File: config.mk
export PLATFORM = ihp-sg13g2
export DESIGN_NAME = core_sequencer
export DESIGN_NICKNAME = d
export VERILOG_FILES = /design/src/rtl/core_sequencer.sv
export SDC_FILE = /design/constraint.sdc
export NUM_CORES = 1
export LEC_CHECK = 0
export ABC_CLOCK_PERIOD_IN_PS = 4050
export BUFFER_PORTS_ARGS = -buffer_cell sg13g2_buf_2
export CAP_MARGIN = 20
export CORE_MARGIN = 20
export CORE_UTILIZATION = 51
export CTS_CLUSTER_DIAMETER = 60
export DETAILED_ROUTE_END_ITERATION = 6
export GPL_ROUTABILITY_DRIVEN = 1
export PLACE_DENSITY = 0.76
export RECOVER_POWER = 100
export SYNTH_ARGS = -nofsm -noshare
export SYNTH_HDL_FRONTEND = slang
export SYNTH_SLANG_ARGS = --single-unit
export TNS_END_PERCENT = 20
File: constraint.sdc
create_clock -name clk -period 4.05 [get_ports clk]
set_input_delay 0.6075 -clock clk [delete_from_list [all_inputs] [get_ports clk]]
set_output_delay 0.6075 -clock clk [all_outputs]
set_load 0.05 [all_outputs]
File: src/rtl/core_sequencer.sv
// core_sequencer: multi-cycle fetch/decode/execute/memory/writeback control FSM
// for the RV32I core. Owns the memory handshake, the datapath write strobes,
// the retired-instruction counter and the sticky halt-on-error flags.
module core_sequencer #(
  parameter int unsigned MEM_TIMEOUT = 255,
  parameter int unsigned INSTRET_W   = 64
) (
  input  logic                 clk,
  input  logic                 rst,
  input  logic                 stall,
  input  logic                 dec_mem_rd,
  input  logic                 dec_mem_wr,
  input  logic                 dec_r_we,
  input  logic                 dec_csr_we,
  input  logic                 dec_illegal,
  input  logic                 mem_ready,
  output logic                 mem_req,
  output logic                 mem_we,
  output logic                 mem_addr_sel,
  output logic                 ir_we,
  output logic                 rf_we,
  output logic                 csr_we,
  output logic                 pc_we,
  output logic [2:0]           state,
  output logic [INSTRET_W-1:0] instret,
  output logic                 halted,
  output logic                 bus_err,
  output logic                 illegal
);

  localparam int unsigned WAIT_W = 16;
  localparam logic [WAIT_W-1:0] WAIT_LAST = WAIT_W'(MEM_TIMEOUT - 32'd1);

  typedef enum logic [2:0] {
    S_FETCH  = 3'd0,
    S_DECODE = 3'd1,
    S_EXEC   = 3'd2,
    S_MEM    = 3'd3,
    S_WB     = 3'd4,
    S_HALT   = 3'd5
  } state_t;

  state_t                r_state;
  logic                  r_fetch_issued;
  logic [WAIT_W-1:0]     r_wait_cnt;
  logic [INSTRET_W-1:0]  r_instret;
  logic                  r_bus_err;
  logic                  r_illegal;

  logic w_req;
  logic w_we;
  logic w_addr_sel;
  logic w_ir_we;
  logic w_rf_we;
  logic w_csr_we;
  logic w_pc_we;
  logic w_wait;
  logic w_timeout;

  // Strobes decoded from the current state and handshake inputs; forced low in reset
  always_comb begin
    w_req      = 1'b0;
    w_we       = 1'b0;
    w_addr_sel = 1'b0;
    w_ir_we    = 1'b0;
    w_rf_we    = 1'b0;
    w_csr_we   = 1'b0;
    w_pc_we    = 1'b0;
    case (r_state)
      S_FETCH: begin
        // once the fetch has gone out, stall can no longer retract it
        w_req   = ~stall | r_fetch_issued;
        w_ir_we = w_req & mem_ready;
      end
      S_MEM: begin
        w_req      = 1'b1;
        w_addr_sel = 1'b1;
        w_we       = dec_mem_wr;
        w_pc_we    = mem_ready & dec_mem_wr;
      end
      S_WB: begin
        w_rf_we  = dec_r_we;
        w_csr_we = dec_csr_we;
        w_pc_we  = 1'b1;
      end
      default: ;
    endcase
    if (rst) begin
      w_req      = 1'b0;
      w_we       = 1'b0;
      w_addr_sel = 1'b0;
      w_ir_we    = 1'b0;
      w_rf_we    = 1'b0;
      w_csr_we   = 1'b0;
      w_pc_we    = 1'b0;
    end
    w_wait    = w_req & ~mem_ready;
    // a ready arriving on the last allowed cycle beats the timeout
    w_timeout = w_wait & (r_wait_cnt == WAIT_LAST);
  end

  // Sequencer state, wait counter, retired count and sticky error flags
  always_ff @(posedge clk or posedge rst) begin
    if (rst) begin
      r_state        <= S_FETCH;
      r_fetch_issued <= 1'b0;
      r_wait_cnt     <= '0;
      r_instret      <= '0;
      r_bus_err      <= 1'b0;
      r_illegal      <= 1'b0;
    end else begin
      r_fetch_issued <= (r_state == S_FETCH) & w_wait & ~w_timeout;
      r_wait_cnt     <= w_wait ? r_wait_cnt + WAIT_W'(1) : '0;
      if (w_pc_we) begin
        r_instret <= r_instret + INSTRET_W'(1);
      end
      case (r_state)
        S_FETCH: begin
          if (w_timeout) begin
            r_state   <= S_HALT;
            r_bus_err <= 1'b1;
          end else if (w_ir_we) begin
            r_state <= S_DECODE;
          end
        end
        S_DECODE: r_state <= S_EXEC;
        S_EXEC: begin
          if (dec_illegal) begin
            r_state   <= S_HALT;
            r_illegal <= 1'b1;
          end else if (dec_mem_rd | dec_mem_wr) begin
            r_state <= S_MEM;
          end else begin
            r_state <= S_WB;
          end
        end
        S_MEM: begin
          if (w_timeout) begin
            r_state   <= S_HALT;
            r_bus_err <= 1'b1;
          end else if (mem_ready) begin
            r_state <= dec_mem_wr ? S_FETCH : S_WB;
          end
        end
        S_WB:    r_state <= S_FETCH;
        S_HALT:  r_state <= S_HALT;
        default: r_state <= S_FETCH;
      endcase
    end
  end

  assign mem_req      = w_req;
  assign mem_we       = w_we;
  assign mem_addr_sel = w_addr_sel;
  assign ir_we        = w_ir_we;
  assign rf_we        = w_rf_we;
  assign csr_we       = w_csr_we;
  assign pc_we        = w_pc_we;
  assign state        = r_state;
  assign instret      = r_instret;
  assign halted       = (r_state == S_HALT);
  assign bus_err      = r_bus_err;
  assign illegal      = r_illegal;

endmodule

==> flow_metrics.py <==
metrics = {
    "place": {
        "numPortBuffers": 85,
        "hpwl_um": 10060,
        "finalWeightedCongestion": 0.5156,
        "placed_cells": 489,
        "dp_slack_ns": 1.834,
    },
    "run_status": {
        "status": "complete, but fails checks",
        "violations": "fanout limit",
    },
    "setup_path": {
        "reg2reg_from": "instret[1]$_DFFE_PP0P_",
        "cp.arrival_ns": 1.60,
        "critPathTopFamily": "buffers and inverters",
        "crit_path_start": "mem_ready",
        "worstPathRequired_ns": 3.44,
        "crit_chain": "buf_1, and4_1, a22oi_1, or2_1, inv_1, buf_1",
        "rr_endpoint": "instret[55]$_DFFE_PP0P_",
        "r2r_cells": 6,
        "start_kind": "input pin",
        "cp_num_buf_inv": 3,
        "cp-end-kind": "primary output",
        "setup.worst_path.class": "in2out",
        "crit_top_cell": "buf_1",
        "cp_max_fo": 7,
        "r2r_slack_ns": 2.02,
        "max_stage_delay_ns": 0.22,
        "slowest_stage": "buf_1",
    },
    "routing": {
        "ant_nets": 0,
        "totalWireLength_um": 12640,
        "vias": 2992,
        "drc_errors": 0,
        "dr.pass1.iters": 4,
        "wl_per_cell_um": 24.49,
        "routed-wl-metal3_um": 5288,
        "drtIter0Drc": 126,
        "drt-metal2-wl_um": 7220,
        "metal4_length_um": 128,
        "viasPerCell": 5.798,
    },
    "logic_synthesis": {
        "synthMuxAreaShare_pct": 0,
        "ys_seq_elements": 86,
        "synth.avg_cell_area_sq_um": 18.92,
        "syn-cell-area_sq_mm": 0.007417,
        "ys_warn_count": 1,
        "synthSimpleGateAreaFrac_pct": 24.12,
        "synth_comb_area_leader": "simple AND/OR/NAND/NOR gates",
        "synth_nets": 401,
        "synth_compound_area_share_pct": 1.198,
        "synth_xor_area_share_pct": 15.46,
        "syn_inst": 392,
        "ys_seq_area_share_pct": 56.80,
        "synth.distinct_cells": 33,
    },
    "timing": {
        "fin_setup_tns_ns": 0,
        "drv_fanout": 1,
        "setup_slack_ns": 1.846,
        "hold_viol_final": 0,
        "finalSetupViolCount": 0,
        "drv_slew": 0,
        "period_minus_slack_ns": 2.204,
        "slew_headroom_pct": 78.99,
        "fin_crit_sh_pct": 54.42,
        "fin_skew_ns": 0.005662,
        "max_freq_mhz": 453.7,
        "worstMarginPinSlew_ns": 0.5267,
        "rsz0062_at_grt": "false",
    },
    "floorplan": {
        "dieHeight_um": 160.6,
        "core-area_sq_mm": 0.01406,
        "initial_core_util_pct": 52.75,
        "fp.dieW_um": 160.6,
        "rows": 31,
        "pin_count": 86,
        "die_area_sq_mm": 0.02579,
        "tap_cells": 0,
    },
    "cts": {
        "postCtsSetupBuffers": 0,
        "clk_latency_ns": 0.33,
        "cts-root-buf": "buf_4",
        "cts_tree": "built",
        "clockBufferDepth": 2,
        "cts_resized": 0,
        "path_clk_slew_ns": 0.03,
        "clock_sinks": 86,
        "ctsHtreeMaxLevel": 4,
        "ctsHoldBuffers": 0,
        "cts-buffers-inserted": 17,
    },
    "worst_hold_path": {
        "min_from": "instret[63]$_DFFE_PP0P_",
        "whs_endpoint": "instret[63]$_DFFE_PP0P_",
        "min_path_type": "reg2reg",
        "min_path_cells": 1,
    },
    "grt": {
        "gr-total-overflow": 0,
        "grt_pass1_wl_um": 20620,
        "grt_max_degree": 17,
        "first_global_vias": 3175,
        "grt_use_total_pct": 6.891,
        "antenna_found_initial": 0,
    },
    "layout": {
        "drive_above_1_share_pct": 5.233,
        "area_growth_pct": 14.97,
        "fillers": 769,
        "n_antenna_cell": 0,
        "nNetsFinal": 517,
        "final_cells": 516,
    },
    "power": {
        "finalPower_mw": 1.914,
        "vdd_ir_drop_max_mv": 3.684,
        "cellPowerDensity_mw_per_mm2": 224.4,
        "leakage_nw": 379.0,
    },
    "flow_run": {
        "maxCapViolations": 0,
    },
}
area by class of cell:
type	count	area, sq um	area share [%]
sequential	86	4213	49.40
multi-input combinational	279	2992	35.09
timing repair buffer	104	765.7	8.979
inverter	20	110.7	1.298
clock inverter	10	54.43	0.6383
clock buffer	17	391.9	4.596
per-layer routing:
layer	share of wire (%)	vias up	global-route usage, %
Metal1	-	1636	-
Metal3	42	37	10.29
Metal2	57	1319	18.23
Metal4	1.0	0	0
Metal5	0	-	0
cells in the final DEF, fill, tap and decap left out, drive strengths merged, types with 5 or more instances in the layout:
master  instances
buf           121
dfrbpq         86
xnor2          53
nor2           37
nand2          32
nand3          30
inv            30
xor2           26
nor3           19
nand4          17
nor4           11
and2           10
and3            7
nand2b          7
o21ai           5
worst max-delay path by stage:
stage | end | slack, ns | cells past startpoint
floorplan | instret[27]$_DFFE_PP0P_ | 1.21 | 6
global placement | instret[58]$_DFFE_PP0P_ | 1.87 | 7
detailed placement | instret[59]$_DFFE_PP0P_ | 1.83 | 8
CTS | pc_we | 1.92 | 6
global route | pc_we | 1.74 | 6
finish | pc_we | 1.85 | 6
registers in the layout, indices dropped and copies added, names as in the netlist:
signal          cells
r_fetch_issued      1
state               3
illegal             1
instret            64
r_wait_cnt         16
bus_err             1
logic make-up after synthesis:
kind of cell,after synthesis
AO/OA/AOI/OAI,9
XOR/XNOR,79
buffers and inverters,27
flip-flops,86
AND/OR/NAND/NOR,191
stage by stage:
stage,util [%],area [sq um],hold slack [ns]
detailed placement,58.72,8257,0.2690
floorplan,-,7417,0.3083
finish,60.65,8528,0.2749
CTS,61.90,8704,0.2779
global placement,58.72,8257,0.2670
global route,60.65,8528,0.2988
where the power goes:
group | switching (mW) | internal, mW
clock | 0.211 | 0.305
combinational | 0.142 | 0.0520
sequential | 0.0263 | 1.18
total | 0.379 | 1.53
Yosys cell counts, drive strengths merged:
cell | n | area share [%]
a21oi | 2 | 0.24
a221oi | 1 | 0.20
a22oi | 1 | 0.15
and2 | 10 | 1.2
and3 | 7 | 1.2
and4 | 4 | 0.78
buf | 7 | 0.93
dfrbpq | 86 | 57
inv | 20 | 1.5
nand2 | 32 | 3.2
nand2b | 7 | 0.86
nand3 | 30 | 3.7
nand3b | 3 | 0.51
nand4 | 17 | 2.5
nor2 | 37 | 3.6
nor2b | 3 | 0.42
nor3 | 19 | 2.4
nor4 | 11 | 1.9
o21ai | 5 | 0.61
or2 | 4 | 0.49
or3 | 3 | 0.54
or4 | 4 | 0.81
xnor2 | 53 | 10
xor2 | 26 | 5.1
No activity file was read; power rests on OpenSTA's default activity.
